This design was run with modified .lib files in place of the original ASAP7 PDK's. Gate delays, capacitances and power were changed (see the excerpt below), so these are not the results of the original ASAP7. The PDK's .lef, .gds and wire RC files are unchanged.

### src/rtl/ff_bank_if.sv
// Interface bundle for the ff_bank flip-flop array: per-bit controls in,
// registered state and status out.
interface ff_bank_if #(
    parameter int WIDTH = 8
);
    logic             en;
    logic [1:0]       mode;
    logic [WIDTH-1:0] j;
    logic [WIDTH-1:0] k;
    logic             clr_err;
    logic [WIDTH-1:0] q;
    logic [WIDTH-1:0] qc;
    logic [WIDTH-1:0] chg;
    logic             sr_err;

    modport master (
        output en, mode, j, k, clr_err,
        input  q, qc, chg, sr_err
    );

    modport slave (
        input  en, mode, j, k, clr_err,
        output q, qc, chg, sr_err
    );
endinterface

### src/rtl/ff_bank.sv
// Bank of WIDTH independent flip-flops with a shared, runtime-selectable type
// (JK / D / T / SR), per-bit change pulses and a sticky illegal-SR flag.
module ff_bank #(
    parameter int               WIDTH   = 8,
    parameter logic [WIDTH-1:0] RST_VAL = {WIDTH{1'b0}}
) (
    input  logic       clk,
    input  logic       rst_n,
    ff_bank_if.slave   bus
);
    localparam logic [1:0] MODE_JK = 2'b00;
    localparam logic [1:0] MODE_D  = 2'b01;
    localparam logic [1:0] MODE_T  = 2'b10;
    localparam logic [1:0] MODE_SR = 2'b11;

    logic [WIDTH-1:0] q_r;
    logic [WIDTH-1:0] chg_r;
    logic             sr_err_r;
    logic [WIDTH-1:0] q_next_s;
    logic             err_set_s;

    // Next-state selection; the mode is used on the edge it is sampled.
    always_comb begin
        q_next_s  = q_r;
        err_set_s = 1'b0;
        if (bus.en) begin
            case (bus.mode)
                MODE_JK: q_next_s = (bus.j & ~q_r) | (~bus.k & q_r);
                MODE_D:  q_next_s = bus.j;
                MODE_T:  q_next_s = q_r ^ bus.j;
                MODE_SR: begin
                    // S=R=1 holds the bit and raises the error flag
                    q_next_s  = (q_r | (bus.j & ~bus.k)) & ~(bus.k & ~bus.j);
                    err_set_s = |(bus.j & bus.k);
                end
                default: q_next_s = q_r;
            endcase
        end else begin
            q_next_s  = q_r;
            err_set_s = 1'b0;
        end
    end

    // State, change-pulse and sticky error registers with synchronous reset.
    always_ff @(posedge clk) begin
        if (!rst_n) begin
            q_r      <= RST_VAL;
            chg_r    <= {WIDTH{1'b0}};
            sr_err_r <= 1'b0;
        end else begin
            q_r      <= q_next_s;
            chg_r    <= q_next_s ^ q_r;
            sr_err_r <= err_set_s | (sr_err_r & ~bus.clr_err);
        end
    end

    assign bus.q      = q_r;
    assign bus.qc     = ~q_r;
    assign bus.chg    = chg_r;
    assign bus.sr_err = sr_err_r;
endmodule

### src/flat_wrapper.sv
// flat-port wrapper written by rule: the top's interface ports become plain ports
module ff_bank_flat 
#(
    parameter int               WIDTH   = 8,
    parameter logic [WIDTH-1:0] RST_VAL = {WIDTH{1'b0}}
)
  (clk, rst_n, bus_en, bus_mode, bus_j, bus_k, bus_clr_err, bus_q, bus_qc, bus_chg, bus_sr_err);
  ff_bank_if #(.WIDTH(WIDTH)) bus_i ();
  input  logic clk;
  input  logic rst_n;
  input wire logic [$bits(bus_i.en)-1:0] bus_en;
  input wire logic [$bits(bus_i.mode)-1:0] bus_mode;
  input wire logic [$bits(bus_i.j)-1:0] bus_j;
  input wire logic [$bits(bus_i.k)-1:0] bus_k;
  input wire logic [$bits(bus_i.clr_err)-1:0] bus_clr_err;
  output wire logic [$bits(bus_i.q)-1:0] bus_q;
  output wire logic [$bits(bus_i.qc)-1:0] bus_qc;
  output wire logic [$bits(bus_i.chg)-1:0] bus_chg;
  output wire logic [$bits(bus_i.sr_err)-1:0] bus_sr_err;
  assign bus_i.en = bus_en;
  assign bus_i.mode = bus_mode;
  assign bus_i.j = bus_j;
  assign bus_i.k = bus_k;
  assign bus_i.clr_err = bus_clr_err;
  assign bus_q = bus_i.q;
  assign bus_qc = bus_i.qc;
  assign bus_chg = bus_i.chg;
  assign bus_sr_err = bus_i.sr_err;
  ff_bank #(.WIDTH(WIDTH), .RST_VAL(RST_VAL)) u_core (.clk(clk), .rst_n(rst_n), .bus(bus_i));
endmodule
### config.mk
export PLATFORM = asap7
export DESIGN_NAME = ff_bank_flat
export DESIGN_NICKNAME = d
export VERILOG_FILES = /design/src/rtl/ff_bank_if.sv /design/src/rtl/ff_bank.sv /design/src/flat_wrapper.sv
export SDC_FILE = /design/constraint.sdc
export NUM_CORES = 1
export LEC_CHECK = 0
export BC_NLDM_LIB_FILES = /design/modified/asap7sc7p5t_AO_RVT_FF_nldm_211120.lib /design/modified/asap7sc7p5t_INVBUF_RVT_FF_nldm_220122.lib /design/modified/asap7sc7p5t_OA_RVT_FF_nldm_211120.lib /design/modified/asap7sc7p5t_SIMPLE_RVT_FF_nldm_211120.lib /design/modified/asap7sc7p5t_SEQ_RVT_FF_nldm_220123.lib
export BUFFER_PORTS_ARGS = -buffer_cell BUFx4_ASAP7_75t_R
export CAP_MARGIN = 20
export CORE_ASPECT_RATIO = 1.25
export CORE_MARGIN = 0.75
export CORE_UTILIZATION = 43
export CORNER = BC
export CTS_BUF_LIST = BUFx4_ASAP7_75t_R BUFx8_ASAP7_75t_R
export DETAILED_ROUTE_END_ITERATION = 7
export PLACE_DENSITY = 0.72
export SLEW_MARGIN = 20
export SYNTH_ARGS = -nofsm -noshare
export SYNTH_HDL_FRONTEND = slang
export SYNTH_SLANG_ARGS = --single-unit
### constraint.sdc
# times in ps, capacitances in fF
create_clock -name clk -period 210 [get_ports clk]
set_input_delay 42 -clock clk [delete_from_list [all_inputs] [get_ports clk]]
set_output_delay 42 -clock clk [all_outputs]
set_load 0.5 [all_outputs]
### asap7_excerpts/config.mk
# Some lines of asap7/config.mk
# The design's config.mk overrides what is set with ?=.
export DONT_USE_CELLS          = *x1p*_ASAP7* *xp*_ASAP7*
export DONT_USE_CELLS          += SDF* ICG*
export PLACE_DENSITY ?= 0.60
export MIN_ROUTING_LAYER       ?= M2
export MIN_CLK_ROUTING_LAYER   ?= M4
export MAX_ROUTING_LAYER       ?= M7
### asap7_excerpts/tech.lef
# Some lines of asap7/lef/asap7_tech_1x_201209.lef
LAYER M1
  TYPE ROUTING ;
  DIRECTION VERTICAL ;
  PITCH 0.036 ;
  WIDTH 0.018 ;
END M1
LAYER M2
  TYPE ROUTING ;
  DIRECTION HORIZONTAL ;
  WIDTH 0.018 ;
  PITCH 0.045 0.036 ;
END M2
LAYER M3
  TYPE ROUTING ;
  DIRECTION VERTICAL ;
  PITCH 0.036 ;
  WIDTH 0.018 ;
END M3
LAYER M4
  TYPE ROUTING ;
  DIRECTION HORIZONTAL ;
  PITCH 0.048 ;
  WIDTH 0.024 ;
END M4
LAYER M5
  TYPE ROUTING ;
  DIRECTION VERTICAL ;
  PITCH 0.048 ;
  WIDTH 0.024 ;
END M5
LAYER M6
  TYPE ROUTING ;
  DIRECTION HORIZONTAL ;
  PITCH 0.064 ;
  WIDTH 0.032 ;
END M6
LAYER M7
  TYPE ROUTING ;
  DIRECTION VERTICAL ;
  PITCH 0.064 ;
  WIDTH 0.032 ;
  TYPE ROUTING ;
  DIRECTION VERTICAL ;
END M7
# Some lines of asap7/lef/asap7sc7p5t_28_R_1x_220121a.lef
SITE asap7sc7p5t
  CLASS CORE ;
  SIZE 0.054 BY 0.270 ;
END asap7sc7p5t
### asap7_excerpts/setRC.tcl
# Some lines of asap7/setRC.tcl
# Resistance in kohm and capacitance in fF, per um of wire. Final timing uses extracted values instead.
set_layer_rc -layer M2 -resistance 4.62311E-02 -capacitance 1.84542E-01
set_layer_rc -layer M3 -resistance 3.63251E-02 -capacitance 1.53955E-01
set_layer_rc -layer M4 -resistance 2.03083E-02 -capacitance 1.89434E-01
set_layer_rc -layer M5 -resistance 1.93005E-02 -capacitance 1.71593E-01
set_layer_rc -layer M6 -resistance 1.18619E-02 -capacitance 1.76146E-01
set_layer_rc -layer M7 -resistance 1.25311E-02 -capacitance 1.47030E-01
set_wire_rc -signal -resistance 3.23151E-02 -capacitance 1.73323E-01
set_wire_rc -clock -resistance 5.13971E-02 -capacitance 1.44549E-01
### asap7_excerpts/modified/cells.lib
/* modified .lib (not the original values) */
/* Excerpt of the modified library that the flow read. It holds, for a selection of cell families,
   the type with the most instances after synthesis (run 1). It also covers part of the worst setup
   path after layout (run 1). Some of that path's arcs have their delay table, with only the index
   points near the path's slews and loads. Where several tables fit an arc's edges, the slowest sets
   its delay; tables that set no delay on this path are left out. The other tables are samples, cut
   to their first index points. All files have the units and conditions of the first. Everything
   else is left out. */
/* /design/modified/asap7sc7p5t_AO_RVT_FF_nldm_211120.lib (modified) */
library (asap7sc7p5t_AO_RVT_FF_nldm_211120) {
  delay_model : table_lookup;
  capacitive_load_unit (1,ff);
  leakage_power_unit : "1pW";
  time_unit : "1ps";
  voltage_unit : "1V";
  input_threshold_pct_fall : 50;
  input_threshold_pct_rise : 50;
  nom_voltage : 0.77;
  output_threshold_pct_fall : 50;
  output_threshold_pct_rise : 50;
  slew_lower_threshold_pct_fall : 10;
  slew_lower_threshold_pct_rise : 10;
  slew_upper_threshold_pct_fall : 90;
  slew_upper_threshold_pct_rise : 90;
  lu_table_template (delay_template_7x7_x1) {
    variable_1 : input_net_transition;
    variable_2 : total_output_net_capacitance;
  }
  cell (AO21x1_ASAP7_75t_R) {
    area : 0.08748;
    leakage_power () {
      value : 61.5113;
    }
    pin (Y) {
      direction : output;
      function : "(A1 * A2) + (B)";
      timing () {
        related_pin : "B";
        timing_sense : positive_unate;
        timing_type : combinational;
        when : "(!A1 * A2)";
        cell_fall (delay_template_7x7_x1) {
          index_1 ("10, 20");
          index_2 ("1.44, 2.88");
          values ( \
            "28.8909, 34.8652", \
            "32.2252, 38.2355" \
          );
        }
      }
    }
    pin (A1) {
      direction : input;
      capacitance : 0.77501;
      rise_capacitance : 0.77501;
      fall_capacitance : 0.764496;
    }
    pin (A2) {
      direction : input;
      capacitance : 0.792716;
      rise_capacitance : 0.792716;
      fall_capacitance : 0.792501;
    }
    pin (B) {
      direction : input;
      capacitance : 0.793079;
      rise_capacitance : 0.783523;
      fall_capacitance : 0.793079;
    }
  }
}
/* /design/modified/asap7sc7p5t_INVBUF_RVT_FF_nldm_220122.lib (modified) */
library (asap7sc7p5t_INVBUF_RVT_FF_nldm_211120) {
  lu_table_template (delay_template_7x7_x1) {
    variable_1 : input_net_transition;
    variable_2 : total_output_net_capacitance;
  }
  power_lut_template (power_template_7x7_x1) {
    variable_1 : input_transition_time;
    variable_2 : total_output_net_capacitance;
  }
  cell (BUFx2_ASAP7_75t_R) {
    area : 0.0729;
    leakage_power () {
      value : 41.7497;
    }
    pin (Y) {
      direction : output;
      function : "A";
      timing () {
        related_pin : "A";
        timing_sense : positive_unate;
        timing_type : combinational;
        cell_rise (delay_template_7x7_x1) {
          index_1 ("5, 10, 20");
          index_2 ("1.44, 2.88, 5.76");
          values ( \
            "15.7846, 18.6293, 23.6737", \
            "17.6812, 20.5187, 25.5662", \
            "21.0425, 23.8622, 28.8969" \
          );
        }
      }
    }
    pin (A) {
      direction : input;
      capacitance : 0.542419;
      rise_capacitance : 0.542419;
      fall_capacitance : 0.542104;
    }
  }
  cell (INVx1_ASAP7_75t_R) {
    area : 0.04374;
    leakage_power () {
      value : 25.7668;
    }
    pin (Y) {
      direction : output;
      function : "!A";
      timing () {
        related_pin : "A";
        timing_sense : negative_unate;
        timing_type : combinational;
        cell_rise (delay_template_7x7_x1) {
          index_1 ("5, 10, 20");
          index_2 ("0.72, 1.44, 2.88");
          values ( \
            "5.40546, 7.46082, 11.4855", \
            "6.94372, 9.21103, 13.2176", \
            "9.12066, 12.1323, 16.878" \
          );
        }
      }
      internal_power () {
        related_pin : "A";
        rise_power (power_template_7x7_x1) {
          index_1 ("5, 10, 20");
          index_2 ("0.72, 1.44, 2.88");
          values ( \
            "0.309106, 0.31835, 0.325936", \
            "0.297616, 0.30318, 0.308811", \
            "0.301629, 0.303803, 0.305617" \
          );
        }
      }
    }
    pin (A) {
      direction : input;
      capacitance : 0.608507;
      rise_capacitance : 0.608473;
      fall_capacitance : 0.608507;
    }
  }
}
/* /design/modified/asap7sc7p5t_OA_RVT_FF_nldm_211120.lib (modified) */
library (asap7sc7p5t_OA_RVT_FF_nldm_211120) {
  lu_table_template (delay_template_7x7_x1) {
    variable_1 : input_net_transition;
    variable_2 : total_output_net_capacitance;
  }
  power_lut_template (power_template_7x7_x1) {
    variable_1 : input_transition_time;
    variable_2 : total_output_net_capacitance;
  }
  cell (OA211x2_ASAP7_75t_R) {
    area : 0.11664;
    leakage_power () {
      value : 74.7116;
    }
    pin (Y) {
      direction : output;
      function : "(A1 * B * C) + (A2 * B * C)";
      timing () {
        related_pin : "A1";
        timing_sense : positive_unate;
        timing_type : combinational;
        cell_rise (delay_template_7x7_x1) {
          index_1 ("5, 10, 20");
          index_2 ("1.44, 2.88");
          values ( \
            "22.0693, 25.3576", \
            "23.6877, 26.8669", \
            "26.8038, 30.0602" \
          );
        }
      }
      internal_power () {
        related_pin : "C";
        when : "(!A1 * A2 * B)";
        rise_power (power_template_7x7_x1) {
          index_1 ("5, 10, 20");
          index_2 ("1.44, 2.88, 5.76");
          values ( \
            "0.367644, 0.377255, 0.392048", \
            "0.364235, 0.37352, 0.388441", \
            "0.360003, 0.367848, 0.372423" \
          );
        }
      }
    }
    pin (A1) {
      direction : input;
      capacitance : 0.649399;
      rise_capacitance : 0.643967;
      fall_capacitance : 0.649399;
    }
    pin (A2) {
      direction : input;
      capacitance : 0.684503;
      rise_capacitance : 0.68408;
      fall_capacitance : 0.684503;
    }
    pin (B) {
      direction : input;
      capacitance : 0.52442;
      rise_capacitance : 0.52442;
      fall_capacitance : 0.516349;
    }
    pin (C) {
      direction : input;
      capacitance : 0.536713;
      rise_capacitance : 0.536713;
      fall_capacitance : 0.52697;
    }
  }
}
/* /design/modified/asap7sc7p5t_SIMPLE_RVT_FF_nldm_211120.lib (modified) */
library (asap7sc7p5t_SIMPLE_RVT_FF_nldm_250407) {
  lu_table_template (delay_template_7x7) {
    variable_1 : input_net_transition;
    variable_2 : total_output_net_capacitance;
  }
  cell (AND2x2_ASAP7_75t_R) {
    area : 0.08748;
    cell_leakage_power : 53.9198;
    leakage_power () {
      value : 53.9198;
    }
    pin (Y) {
      direction : output;
      function : "(A * B)";
    }
    pin (A) {
      direction : input;
      capacitance : 0.752151;
      rise_capacitance : 0.752151;
      fall_capacitance : 0.737134;
    }
    pin (B) {
      direction : input;
      capacitance : 0.767425;
      rise_capacitance : 0.766265;
      fall_capacitance : 0.767425;
    }
  }
  cell (AND4x1_ASAP7_75t_R) {
    area : 0.10206;
    pin (Y) {
      direction : output;
      function : "(A * B * C * D)";
      timing () {
        related_pin : "C";
        timing_sense : positive_unate;
        timing_type : combinational;
        cell_rise (delay_template_7x7) {
          index_1 ("5, 10, 20");
          index_2 ("0.72, 1.44");
          values ( \
            "36.2999, 41.2346", \
            "37.5855, 42.5243", \
            "40.042, 44.9682" \
          );
        }
      }
    }
    pin (A) {
      direction : input;
      capacitance : 0.874595;
      rise_capacitance : 0.872996;
      fall_capacitance : 0.874595;
    }
    pin (B) {
      direction : input;
      capacitance : 0.816432;
      rise_capacitance : 0.816432;
      fall_capacitance : 0.80241;
    }
    pin (C) {
      direction : input;
      capacitance : 0.814108;
      rise_capacitance : 0.814108;
      fall_capacitance : 0.798841;
    }
    pin (D) {
      direction : input;
      capacitance : 0.837974;
      rise_capacitance : 0.837974;
      fall_capacitance : 0.821738;
    }
  }
  cell (AND4x2_ASAP7_75t_R) {
    area : 0.11664;
    pin (Y) {
      direction : output;
      function : "(A * B * C * D)";
      timing () {
        related_pin : "A";
        timing_sense : positive_unate;
        timing_type : combinational;
        cell_fall (delay_template_7x7) {
          index_1 ("20, 40, 80");
          index_2 ("1.44, 2.88");
          values ( \
            "28.6841, 32.3417", \
            "35.7055, 39.5802", \
            "44.9515, 49.1026" \
          );
        }
      }
    }
    pin (A) {
      direction : input;
      capacitance : 0.873608;
      rise_capacitance : 0.872171;
      fall_capacitance : 0.873608;
    }
    pin (B) {
      direction : input;
      capacitance : 0.816144;
      rise_capacitance : 0.816144;
      fall_capacitance : 0.801612;
    }
    pin (C) {
      direction : input;
      capacitance : 0.813118;
      rise_capacitance : 0.813118;
      fall_capacitance : 0.798116;
    }
    pin (D) {
      direction : input;
      capacitance : 0.8367;
      rise_capacitance : 0.8367;
      fall_capacitance : 0.820438;
    }
  }
  cell (MAJx2_ASAP7_75t_R) {
    area : 0.13122;
    cell_leakage_power : 71.4868;
    leakage_power () {
      value : 71.4868;
    }
    pin (Y) {
      direction : output;
      function : "(A * B) + (A * C) + (B * C)";
      timing () {
        related_pin : "A";
        timing_sense : positive_unate;
        timing_type : combinational;
        cell_rise (delay_template_7x7) {
          index_1 ("5, 10, 20");
          index_2 ("1.44, 2.88, 5.76");
          values ( \
            "15.9085, 18.3698, 22.5803", \
            "17.2911, 19.7486, 23.9488", \
            "20.0262, 22.4763, 26.6668" \
          );
        }
      }
    }
    pin (A) {
      direction : input;
      capacitance : 0.871317;
      rise_capacitance : 0.871317;
      fall_capacitance : 0.870914;
    }
    pin (B) {
      direction : input;
      capacitance : 1.65092;
      rise_capacitance : 1.63634;
      fall_capacitance : 1.65092;
    }
    pin (C) {
      direction : input;
      capacitance : 1.42172;
      rise_capacitance : 1.41835;
      fall_capacitance : 1.42172;
    }
  }
  cell (NAND2x1_ASAP7_75t_R) {
    area : 0.08748;
    cell_leakage_power : 46.0044;
    leakage_power () {
      value : 46.0044;
    }
    pin (Y) {
      direction : output;
      function : "(!A) + (!B)";
      timing () {
        related_pin : "A";
        timing_sense : negative_unate;
        timing_type : combinational;
        cell_rise (delay_template_7x7) {
          index_1 ("5, 10");
          index_2 ("0.72, 1.44, 2.88");
          values ( \
            "8.99573, 11.3184, 15.8332", \
            "10.897, 13.2335, 17.7791" \
          );
        }
      }
    }
    pin (A) {
      direction : input;
      capacitance : 0.992662;
      rise_capacitance : 0.992662;
      fall_capacitance : 0.961685;
    }
    pin (B) {
      direction : input;
      capacitance : 0.994106;
      rise_capacitance : 0.992625;
      fall_capacitance : 0.994106;
    }
  }
  cell (NOR2x1_ASAP7_75t_R) {
    area : 0.08748;
    cell_leakage_power : 25.6888;
    leakage_power () {
      value : 25.6888;
    }
    pin (Y) {
      direction : output;
      function : "(!A * !B)";
      timing () {
        related_pin : "B";
        timing_sense : negative_unate;
        timing_type : combinational;
        cell_rise (delay_template_7x7) {
          index_1 ("20, 40");
          index_2 ("0.72, 1.44, 2.88");
          values ( \
            "11.3984, 14.8781, 20.4605", \
            "14.3592, 18.8822, 26.1714" \
          );
        }
      }
    }
    pin (A) {
      direction : input;
      capacitance : 1.31822;
      rise_capacitance : 1.27383;
      fall_capacitance : 1.31822;
    }
    pin (B) {
      direction : input;
      capacitance : 1.33607;
      rise_capacitance : 1.33607;
      fall_capacitance : 1.3337;
    }
  }
  cell (OR2x2_ASAP7_75t_R) {
    area : 0.08748;
    cell_leakage_power : 83.3032;
    leakage_power () {
      value : 83.3032;
    }
    pin (Y) {
      direction : output;
      function : "(A) + (B)";
      timing () {
        related_pin : "A";
        timing_sense : positive_unate;
        timing_type : combinational;
        cell_rise (delay_template_7x7) {
          index_1 ("5, 10, 20");
          index_2 ("1.44, 2.88");
          values ( \
            "18.426, 21.4643", \
            "20.4393, 23.4697", \
            "24.2338, 27.2642" \
          );
        }
      }
    }
    pin (A) {
      direction : input;
      capacitance : 0.516707;
      rise_capacitance : 0.50536;
      fall_capacitance : 0.516707;
    }
    pin (B) {
      direction : input;
      capacitance : 0.514838;
      rise_capacitance : 0.514838;
      fall_capacitance : 0.514324;
    }
  }
}
/* /design/modified/asap7sc7p5t_SEQ_RVT_FF_nldm_220123.lib (modified) */
library (asap7sc7p5t_SEQ_RVT_FF_nldm_220123) {
  lu_table_template (delay_template_7x7) {
    variable_1 : input_net_transition;
    variable_2 : total_output_net_capacitance;
  }
  power_lut_template (passive_power_template_7x1) {
    variable_1 : input_transition_time;
  }
  cell (DFFHQNx1_ASAP7_75t_R) {
    area : 0.2916;
    leakage_power () {
      value : 99.4607;
    }
    pin (QN) {
      direction : output;
      function : "IQN";
      timing () {
        related_pin : "CLK";
        timing_sense : non_unate;
        timing_type : rising_edge;
        cell_fall (delay_template_7x7) {
          index_1 ("20, 40, 80");
          index_2 ("1.44, 2.88, 5.76, 11.52");
          values ( \
            "63.2523, 72.3717, 86.3735, 109.747", \
            "69.4478, 78.5652, 92.5667, 115.923", \
            "77.6226, 86.7349, 100.749, 124.08" \
          );
        }
      }
    }
    pin (CLK) {
      direction : input;
      capacitance : 0.657733;
      rise_capacitance : 0.651986;
      fall_capacitance : 0.657733;
      internal_power () {
        when : "(!D * !QN)";
        fall_power (passive_power_template_7x1) {
          index_1 ("5, 10, 20");
          values ( \
            "1.30659, 1.29604, 1.28666" \
          );
        }
      }
    }
    pin (D) {
      direction : input;
      capacitance : 0.782901;
      rise_capacitance : 0.782901;
      fall_capacitance : 0.780263;
    }
    ff (IQN,IQNN) {
      clocked_on : "CLK";
      next_state : "!D";
    }
  }
}
(results with the modified .lib)
## After elaboration in Yosys (flattened, before gate mapping)

Index checks and enable logic that the tools add are counted.

| word-level totals | value |
|---|---|
| register bits | 17 |
| bits of input ports | 22 |
| output and inout bits | 25 |
| logic and storage cells | 29 |

| operators by class | value |
|---|---|
| eq/ne operators | 3 |
| multiplexer cells | 4 |
| bitwise gates (word level) | 17 |
| reduce and logical (&&, ||, !) cells | 2 |

Operators by type and width:

| kind | count |
|---|---|
| bitwise AND 8 bit | 6 |
| inverter 8 bit | 4 |
| case mux 8 bit (4 select lines) | 1 |
| OR 8 bit | 2 |
| XOR 8 bit | 2 |
| 2-to-1 mux 8 bit | 1 |
| OR reduction 8 bit | 1 |
| equality test 2 bit, second input constant | 2 |
| equality test 2 x 1 -> 1 bit, second input constant | 1 |
| zero test 2 bit | 1 |
| 2-to-1 mux 1 bit | 2 |
| bitwise AND 1 bit | 1 |
| inverter 1 bit | 1 |
| OR 1 bit | 1 |

## Longest topological paths before layout

Gate-level depths: netlist (run 1).

| depth | value |
|---|---|
| depth in word-level cells | 7 |
| depth in mapped cells | 6 |
| depth with buffers taken out | 4 |

## Worst setup path after synthesis (run 1)

Ideal clock, no wire load.

| timing | value |
|---|---|
| kind | reg-to-reg |
| start point | register u_core.q_r[6] (netlist: u_core.bus.q[6]) |
| end point | register u_core.q_r[6] (netlist: u_core.bus.q[6]) |
| library setup time | 17.8 ps |
| data arrival time | 194.0 ps |
| data required time | 192.2 ps |
| setup slack | -1.9 ps |
| cell stages (with the launch flop) | 5 |
| buffers on the path | 0 |
| clock period less this slack | 211.9 ps |
| cell sequence | DFFHQNx1 -> AND4x2 -> AO21x1 -> NOR2x1 -> AND4x1 |

| on the way | value |
|---|---|
| cells in the longest elaborated chain, start to end | 5 |
| elaborated cells on any way between the ends | 9 |
| classes of those cells | mux (2); bitwise (7) |

Ends and longest elaborated chain:

| what | RTL line | RTL |
|---|---|---|
| start, declared | ff_bank.sv:16 | `logic [WIDTH-1:0] q_r;` |
| start signal, assigned | ff_bank.sv:51 | `q_r <= q_next_s;` |
| inverter 8 bit | ff_bank.sv:28 | `MODE_JK: q_next_s = (bus.j & ~q_r) \| (~bus.k & q_r);` |
| bitwise AND 8 bit | ff_bank.sv:28 |  |
| OR 8 bit | ff_bank.sv:28 |  |
| case mux 8 bit (4 select lines) | ff_bank.sv:27 | `case (bus.mode)` |
| 2-to-1 mux 8 bit * | ff_bank.sv:26 | `if (bus.en) begin` |

Every way passes the cells marked *; elsewhere a longest branch is shown, timed or not.
A chain may end at the register's enable or synchronous reset.

## Final worst setup path (run 1)

Ends and elaborated chain as after synthesis.

## The excerpt's cells in the synthesized netlist (run 1)

Cells by type:

| cell type | count | area of all instances (um2) |
|---|---|---|
| INVx1 | 30 | 1.312 |
| DFFHQNx1 | 17 | 4.957 |
| NOR2x1 | 11 | 0.962 |
| OA211x2 | 10 | 1.166 |
| AND2x2 | 10 | 0.875 |
| AO21x1 | 10 | 0.875 |
| NAND2x1 | 7 | 0.612 |
| OR2x2 | 6 | 0.525 |
| BUFx2 | 6 | 0.437 |
| MAJx2 | 3 | 0.394 |
| AND4x1 | 3 | 0.306 |
| AND4x2 | 2 | 0.233 |
| types not in the excerpt (17) | 53 | 6.430 |
| total | 168 | 19.085 |

## Cell delays on the worst setup path of the routed design (run 1)

Loads are pin plus wire capacitance. Wire resistance can move a delay away from a plain table lookup.

| start of the path | value |
|---|---|
| kind | reg-to-reg |
| clock arrival at the launching flip-flop | 48.2 ps |

Arc by arc:

| cell type | pins | edges | input wire delay (ps) | input slew (ps) | load capacitance (fF) | arc delay (ps) | output arrival (ps) |
|---|---|---|---|---|---|---|---|
| DFFHQNx1 | CLK to QN | rise to fall | 0.0 | 21.5 | 3.30 | 74.8 | 123.0 |
| AND4x2 | A to Y | fall to fall | 0.3 | 43.1 | 0.87 | 34.9 | 158.1 |
| AO21x1 | B to Y | fall to fall | 0.1 | 10.6 | 2.08 | 31.7 | 189.9 |
| NOR2x1 | B to Y | fall to rise | 0.1 | 22.3 | 0.90 | 12.6 | 202.6 |
| AND4x1 | C to Y | rise to rise | 0.1 | 16.0 | 0.97 | 40.8 | 243.5 |

| at the end point | value |
|---|---|
| data arrival time | 243.6 ps |
| data required time | 242.3 ps |
| setup slack | -1.2 ps |

(results with the modified .lib)
==> results of run 1 <==
## state kept, by name, indices dropped and copies added, names as in the netlist
signal,cells
u_core.bus.chg,8
u_core.bus.q,8
u_core.bus.sr_err,1
## per-layer routing
metal | vias up | share of wire [%]
M1 | 741 | -
M4 | 30 | 8.1
M7 | - | 0
M6 | 0 | 0
M3 | 121 | 54
M2 | 932 | 33
M5 | 0 | 4.7
## per-stage QoR
stage / worst slack (ps) / power (mW)
floorplan: 0.246 / 0.341
global placement: -14.6 / 0.398
CTS: -0.536 / 0.492
finish: -1.22 / 0.497
detailed placement: -17.9 / 0.400
global route: -4.14 / 0.506
## cells by family (layout without fill, tap and decap cells)
logic type                 Yosys count  in the layout  synth area share (%)
and+or+nand+nor                     57             57                  28.0
AOI/OAI and AO/OA                   50             50                  30.9
buffers and inverters               41            122                  13.1
DFF                                 17             17                  26.0
adders and majority gates            3              3                  2.06
## cells in the mapped netlist (5+ instances only)
library cell / n / area [sq um]
AO22x1: 7 / 0.919
NAND2x1: 7 / 0.612
INVx1: 30 / 1.31
OA21x2: 5 / 0.510
OR2x2: 6 / 0.525
OR3x1: 5 / 0.437
NOR2x1: 11 / 0.962
BUFx2: 6 / 0.437
AND3x1: 7 / 0.612
OA211x2: 10 / 1.17
AO21x1: 10 / 0.875
DFFHQNx1: 17 / 4.96
AOI21x1: 8 / 0.933
AND2x2: 10 / 0.875
## path summary, 6_finish.rpt
| check | from | end | slack (ps) | cells past startpoint |
|---|---|---|---|---|
| worst min-delay path | rst_n | u_core.bus.chg[2] | 13 | 2 |
| worst min register to register | u_core.bus.sr_err | u_core.bus.sr_err | 79 | 2 |
| worst max-delay path | u_core.bus.q[6] | u_core.bus.q[6] | -1 | 4 |
| worst max register to register | u_core.bus.q[6] | u_core.bus.q[6] | -1 | 4 |
## where the power goes
part | internal [mW] | leakage [nW] | switching, mW
sequential | 0.235 | 1.82 | 0.00384
combinational | 0.104 | 9.65 | 0.0650
clock | 0.0400 | 0.122 | 0.0493
total | 0.379 | 11.6 | 0.118
## worst max-delay path, cell delays in order, from the launching register on
cell	delay, ps
DFFHQNx1	75
AND4x2	35
AO21x1	32
NOR2x1	13
AND4x1	41
## area by class of cell
cell class	instances	share of cell area [%]
Timing Repair Buffer	87	29.9
Tap cell	54	5.53
Multi-Input combinational cell	110	40.8
Inverter	31	5.12
Clock buffer	3	1.07
Clock inverter	1	0.154
Sequential cell	17	17.4
## repair_timing
| item | in CTS | in global routing |
|---|---|---|
| setup buffers | 14 | 4 |
| pin swaps | 3 | 0 |
| setup endpoints to repair | 13 | 10 |
| resized for setup | 7 | 7 |
## cells in the final DEF, fill, tap and decap left out, types with 2 or more instances in the layout
master / n
AND3x1: 7
OA211x2: 10
AND4x1: 3
AO22x1: 7
AO221x1: 3
OR2x2: 6
NOR3x1: 2
AO32x1: 2
BUFx4f: 6
INVx2: 3
OR3x1: 5
AND4x2: 2
MAJx2: 3
AND2x2: 10
BUFx4: 42
AOI211x1: 2
INVx3: 2
NAND2x1: 7
AO21x1: 10
NOR2x1: 11
BUFx6f: 3
BUFx3: 39
AND3x2: 2
OA21x2: 5
AOI21x1: 8
DFFHQNx1: 17
AO221x2: 2
INVx1: 27
==> results.json, run 1 <==
{
  "status": "complete, but fails checks",
  "failed_checks": "setup timing",
  "vias_per_cell": 6.02,
  "die-area_sq_um": 66.7,
  "ir_drop_v": 0.00331,
  "cp-end-kind": "register",
  "overflow": 0,
  "synth-seq-cells": 17,
  "tightest_slew_ps": 45.3,
  "initial_core_util_pct": 44.1,
  "cts_tree": "built",
  "rows": 27,
  "grtUsageTotal_pct": 8.63,
  "p_leak_nw": 11.6,
  "cts_num_sinks": 17,
  "drt-pass1-iter-count": 3,
  "port_buffers": 46,
  "m2Wirelength_um": 148,
  "cts.reportedPaths.clkPinSlew_ps": 23,
  "postCtsHoldBufs": 0,
  "ant_nets": 0,
  "timing.fmax_mhz": 4730,
  "timing.final.crit_share_pct": 101,
  "routed_wl_um": 445,
  "grt_pass1_vias": 1831,
  "synth_top_flop_cell": "DFFHQNx1",
  "final_core_util_pct": 65.8,
  "use_m3_pct": 19.9,
  "slew_headroom_pct": 85.9,
  "crit_arrival_ps": 244,
  "drv_cap": 0,
  "startpoint_type": "register",
  "clock_skew_ps": 0.303,
  "die_w_um": 7.46,
  "placed_area_sq_um": 26.3,
  "hold_slack_ps": 13.5,
  "rsz0062_at_grt": "true",
  "dr_wl_m3_um": 239,
  "synth_warnings": 1,
  "grt_pass1_wl_um": 752,
  "syn-cell-area_sq_um": 19.1,
  "clockBufferDepth": 2,
  "setup_viol": 2,
  "instances_no_fill": 303,
  "setup_tns_ps": -1.64,
  "ys_seq_area_share_pct": 26.0,
  "dr.first_iter.drc_count": 58,
  "htree_levels": 1,
  "nNetsFinal": 272,
  "hpwl_um": 353,
  "regArea_sq_um": 4.96,
  "post-route-min-period_ps": 211,
  "fin_ws_ps": -1.22,
  "required_ps": 242,
  "min_path_type": "in -> reg",
  "path_class": "reg -> reg",
  "die_h_um": 8.95,
  "async_flop_share_pct": 0,
  "numCtsBuffers": 3,
  "vias": 1824,
  "drt-wirelength-per-cell_um": 1.47,
  "yosysUniqueCellTypes": 29,
  "multiInputGateArea_sq_um": 11.6,
  "m2_usage_pct": 16.5,
  "clock_latency_ps": 48,
  "n_fill_cell": 251,
  "drc": 0,
  "grt_max_degree": 18,
  "m4WireLength_um": 36,
  "core_sq_um": 43.3,
  "syn_nets": 190,
  "drive_gt1_share_pct": 55.0,
  "grt.busiest_layer": "M3",
  "p_per_area_nw_per_um2": 17400,
  "area_delta_synth_final_pct": 49.3,
  "root_buffer": "BUFx4",
  "dp.cells": 281,
  "routabilityCongestion": 0.522,
  "num_antenna_cells": 0,
  "grt_use_m4_pct": 1.97,
  "avgSynthCellArea_sq_um": 0.114,
  "cp_max_fo": 4,
  "synthCells": 168,
  "hold_violations": 0,
  "fin_area_sq_um": 28.5,
  "num_io_pins": 47,
  "final_max_slew_viol_count": 0
}
Note: power is estimated with default switching activity, not from simulation.
==> inputs of run 2 (changes only) <==
ABC_AREA = 1   (was unset)
PLACE_DENSITY = 0.71   (was 0.72)
(results with the modified .lib)
==> results.json, run 2 <==
{
  "critPathSlowestCell": "DFFHQNx1",
  "core_sq_um": 50.3,
  "crit_chain": "BUFx3 > BUFx4",
  "rows": 29,
  "root_buffer": "BUFx4",
  "pwr-share-clk_pct": 16.5,
  "numCtsBuffers": 3,
  "yosysTopAreaCell": "OAI21x1",
  "final_max_slew_viol_count": 0,
  "setup_viol": 0,
  "hpwl_um": 319,
  "hold_violations": 0,
  "min_path_type": "in -> reg",
  "clock_latency_ps": 48,
  "initial_core_util_pct": 44.4,
  "min_path_cells": 4,
  "port_buffers": 46,
  "m4WireLength_um": 29,
  "clock_skew_ps": 1.38,
  "pwr-share-seq_pct": 45.9,
  "routabilityCongestion": 0.494,
  "swShare_pct": 27.8,
  "timing.final.crit_share_pct": 98.8,
  "drv_cap": 0,
  "r2r_slack_ps": 8,
  "tightest_slew_ps": 67.7,
  "vias": 1725,
  "num_antenna_cells": 0,
  "placed_area_sq_um": 29.3,
  "nNetsFinal": 306,
  "dr_wl_m3_um": 204,
  "internal_power_mw": 0.380,
  "slew_headroom_pct": 78.8,
  "crit_arrival_ps": 166,
  "dr.first_iter.drc_count": 6,
  "avgSynthCellArea_sq_um": 0.109,
  "hold_start": "bus_clr_err",
  "grt_max_degree": 18,
  "htree_levels": 1,
  "startpoint_type": "register",
  "async_flop_share_pct": 0,
  "final_common_cell": "BUFx4",
  "p_per_area_nw_per_um2": 16700,
  "yosysUniqueCellTypes": 16,
  "syn-cell-area_sq_um": 22.4,
  "clockBufferDepth": 2,
  "die_h_um": 9.56,
  "ir_drop_v": 0.00314,
  "num_io_pins": 47,
  "area_delta_synth_final_pct": 41.5,
  "ys_seq_area_share_pct": 22.2,
  "startpoint": "u_core.bus.q[3]",
  "grt_pass1_wl_um": 684,
  "reg2reg_from": "u_core.bus.q[1]",
  "cts_num_sinks": 17,
  "yosys-top-cells-count": "OAI21x1 (43), INVx1 (39), NAND2x1 (27), INVx2 (24), NAND2x2 (18)",
  "required_ps": 168,
  "drive_gt1_share_pct": 47.7,
  "vias_per_cell": 5.06,
  "fin_area_sq_um": 31.6,
  "syn_nets": 228,
  "synth_warnings": 1,
  "yosysTopAreaCellShare_pct": 22.4,
  "timing.fmax_mhz": 4820,
  "final_cell_mix": "BUFx4 (44), OAI21x1 (43), INVx1 (40)",
  "m2Wirelength_um": 145,
  "die-area_sq_um": 76.0,
  "cp-end-kind": "output port",
  "p_leak_nw": 12.5,
  "power_switching_mw": 0.147,
  "drc": 0,
  "postCtsHoldBufs": 0,
  "r2r_cells": 9,
  "cp_max_fo": 2,
  "yosysMostFrequentCell": "OAI21x1",
  "path_class": "reg -> out",
  "r2r-end": "u_core.bus.chg[1]",
  "slowest_delay_ps": 69,
  "hold_path_end": "u_core.bus.sr_err",
  "p_comb_share_pct": 37.6,
  "drt-wirelength-per-cell_um": 1.17,
  "synthCells": 206,
  "synth-seq-cells": 17,
  "ant_nets": 0,
  "synth_top_flop_cell": "DFFHQNx1",
  "highest_layer": "M5",
  "netlist_top_cells_area": "OAI21x1 (22%), DFFHQNx1 (22%), NAND2x2 (12%)",
  "cts_tree": "built",
  "overflow": 0,
  "cts.reportedPaths.clkPinSlew_ps": 22,
  "status": "complete, no violations",
  "setup_tns_ps": 0,
  "grtUsageTotal_pct": 7.17,
  "routed_wl_um": 398,
  "drt-pass1-iter-count": 2,
  "die_w_um": 7.95,
  "grt_pass1_vias": 1709,
  "post-route-min-period_ps": 208
}
## run 2: cell types whose count changed after synthesis, moves of 8 or more
cell,change
AND2x2,-10
AO21x1,-10
AOI21x1,-8
INVx1,+9
INVx2,+23
NAND2x1,+20
NAND2x2,+18
NOR2x2,+8
OA211x2,-10
OAI21x1,+43
## run 2: cell families after synthesis
kind of cell | after synthesis | synth area share (%)
AOI/OAI and AO/OA | 46 | 24.4
and+or+nand+nor | 71 | 34.6
xor gates and xnor gates | 1 | 0.718
DFF | 17 | 22.2
buffers and inverters | 71 | 18.1
## run 2: area by class of cell
| type | count | area [sq um] |
|---|---|---|
| multi-input combinational | 118 | 13.3 |
| clock buffer | 3 | 0.306 |
| tap | 58 | 1.69 |
| sequential | 17 | 4.96 |
| inverter | 64 | 3.25 |
| timing repair buffer | 80 | 8.03 |
| fill | 317 | 18.7 |
| clock inverter | 1 | 0.0437 |
## run 2: critical path, delay by kind of cell, from the launching register on
kind / cells / cell delay [ps]
flip-flops: 1 / 69
buffers and inverters: 2 / 48
## run 2: worst max path at each step
| stage | to | slack [ps] | depth (start not counted) |
|---|---|---|---|
| floorplan | u_core.bus.chg[0] | 0.7 | 10 |
| global placement | u_core.bus.chg[1] | -4 | 8 |
| detailed placement | u_core.bus.chg[7] | -5 | 10 |
| CTS | bus_qc[1] | 0.004 | 2 |
| global route | bus_qc[3] | -1 | 2 |
| finish | bus_qc[3] | 2 | 2 |
## run 2: stage by stage
stage / utilization, % / hold slack, ps / instances / worst slack, ps / power (mW)
5_1_grt: 62.9 / 17.3 / 341 / -1.30 / 0.541
6_report: 62.9 / 15.7 / 341 / 2.44 / 0.527
4_1_cts: 59.1 / 15.7 / 322 / 0.00359 / 0.512
3_5_place_dp: 58.2 / 72.5 / 317 / -5.22 / 0.431
3_3_place_gp: 58.2 / 72.5 / 317 / -4.34 / 0.431
2_1_floorplan: - / 50.1 / 206 / 0.691 / 0.373
## run 2: timing repair
item,CTS,global route
setup buffers,9,19
setup endpoints to repair,8,13
gates resized for setup,2,3
cloned,0,0
## run 2: layer usage
| layer | vias to the layer above | GRT usage (%) |
|---|---|---|
| M4 | 29 | 1.91 |
| M2 | 860 | 15.4 |
| M7 | - | 0 |
| M3 | 86 | 14.5 |
| M6 | 0 | 0 |
| M1 | 750 | - |
| M5 | 0 | 3.02 |
## run 2: power by group through the flow
stage / sequential (mW) / clock [mW] / combinational, mW
final: 0.242 / 0.0871 / 0.198
after global routing: 0.242 / 0.0919 / 0.207
after CTS: 0.242 / 0.0883 / 0.182
after detailed placement: 0.253 / 0 / 0.179
after global placement: 0.252 / 0 / 0.178
after floorplan: 0.252 / 0 / 0.122
==> inputs of run 3 (changes only) <==
CAP_MARGIN = unset   (was 20)
RECOVER_POWER = 100   (was unset)
(results with the modified .lib)
==> results.json, run 3 (synthesis results as in run 2) <==
{
  "path_class": "reg -> out",
  "initial_core_util_pct": 44.4,
  "timing.final.crit_share_pct": 98.8,
  "routabilityCongestion": 0.494,
  "vias": 1728,
  "hold_violations": 0,
  "p_per_area_nw_per_um2": 16700,
  "crit_arrival_ps": 166,
  "crit_chain": "BUFx3 > BUFx4",
  "routed_wl_um": 397,
  "post-route-min-period_ps": 208,
  "cts.reportedPaths.clkPinSlew_ps": 22,
  "r2r_slack_ps": 8,
  "final_max_slew_viol_count": 0,
  "cp_max_fo": 2,
  "num_antenna_cells": 0,
  "drc": 0,
  "required_ps": 168,
  "timing.fmax_mhz": 4820,
  "htree_levels": 1,
  "cp-end-kind": "output port",
  "final_common_cell": "BUFx4",
  "port_buffers": 46,
  "n_fill_cell": 319,
  "slowest_delay_ps": 69,
  "cts_num_sinks": 17,
  "core_sq_um": 50.3,
  "setup_viol": 0,
  "r2r_cells": 9,
  "m2Wirelength_um": 145,
  "grt_max_degree": 18,
  "clock_skew_ps": 1.38,
  "ant_nets": 0,
  "slew_headroom_pct": 78.5,
  "die-area_sq_um": 76.0,
  "min_path_type": "in -> reg",
  "area_delta_synth_final_pct": 41.3,
  "startpoint_type": "register",
  "die_h_um": 9.56,
  "final_cell_mix": "BUFx4 (44), OAI21x1 (43), INVx1 (40)",
  "drt-wirelength-per-cell_um": 1.16,
  "numCtsBuffers": 3,
  "hpwl_um": 319,
  "drive_gt1_share_pct": 47.7,
  "tightest_slew_ps": 68.8,
  "status": "complete, no violations",
  "overflow": 0,
  "cts_tree": "built",
  "die_w_um": 7.95,
  "grtUsageTotal_pct": 7.17,
  "hold_slack_ps": 15.7,
  "clockBufferDepth": 2,
  "ir_drop_v": 0.00314,
  "grt_pass1_vias": 1709,
  "p_leak_nw": 12.5,
  "num_io_pins": 47,
  "dr_wl_m3_um": 203,
  "setup_tns_ps": 0,
  "drv_cap": 0,
  "rows": 29,
  "grt_pass1_wl_um": 684,
  "clock_latency_ps": 48,
  "m4WireLength_um": 30,
  "root_buffer": "BUFx4",
  "crit_path_end": "bus_qc[3]",
  "startpoint": "u_core.bus.q[3]",
  "nNetsFinal": 306,
  "r2r-end": "u_core.bus.chg[1]",
  "vias_per_cell": 5.07,
  "critPathSlowestCell": "DFFHQNx1",
  "dr.first_iter.drc_count": 6,
  "postCtsHoldBufs": 0,
  "drt-pass1-iter-count": 2,
  "reg2reg_from": "u_core.bus.q[1]"
}
-- run 3: cell count changes in the layout (fill, tap and decap cells not counted) --
cell	previous run	this run
BUFx3	29	26
BUFx2	0	3
-- run 3: layout make-up --
type	count	area, sq um	area share, %
Clock inverter	1	0.0437	0.139
Tap cell	58	1.69	5.36
Multi-Input combinational cell	118	13.3	42.2
Timing Repair Buffer	80	7.99	25.3
Inverter	64	3.25	10.3
Sequential cell	17	4.96	15.7
Clock buffer	3	0.306	0.970
-- run 3: metal layers --
metal	vias up	part of all wire, %	global-route usage [%]
M2	860	37	15.4
M3	89	51	14.5
M1	750	-	-
M5	0	4.5	3.02
M7	-	0	0
M6	0	0	0
M4	29	7.6	1.91
-- run 3: repair_timing --
action                     4_1_cts  5_1_grt
cloned                           0        0
setup buffers                    9       19
resized for setup                2        3
setup endpoints to repair        8       13
-- run 3: where the power goes --
part | internal (mW) | total, mW | switching [mW]
Combinational | 0.102 | 0.197 | 0.0949
Sequential | 0.237 | 0.242 | 0.00445
Clock | 0.0400 | 0.0871 | 0.0471
-- run 3: how the worst min path moves through the flow --
stage           startpoint           endpoint  slack, ps  cells past startpoint
5_1_grt        bus_clr_err  u_core.bus.sr_err         17                      4
4_1_cts        bus_clr_err  u_core.bus.sr_err         16                      4
3_3_place_gp   bus_clr_err  u_core.bus.sr_err         72                      4
3_5_place_dp   bus_clr_err  u_core.bus.sr_err         73                      4
2_1_floorplan  bus_clr_err  u_core.bus.sr_err         50                      3
6_report       bus_clr_err  u_core.bus.sr_err         16                      4
-- run 3: stage by stage --
step / std cells / util (%) / instance area (sq um) / total power, mW / worst slack, ps
2_1_floorplan: 206 / - / 22.4 / 0.373 / 0.691
3_3_place_gp: 317 / 58.2 / 29.3 / 0.431 / -4.34
3_5_place_dp: 317 / 58.2 / 29.3 / 0.431 / -5.22
4_1_cts: 322 / 59.1 / 29.7 / 0.512 / 0.00359
5_1_grt: 341 / 62.8 / 31.6 / 0.540 / -1.30
6_report: 341 / 62.8 / 31.6 / 0.526 / 2.44
-- run 3: critical path: cells and delay by family (launching register included) --
family,cells,cell delay (ps)
buffers and inverters,2,48
flip-flops,1,69
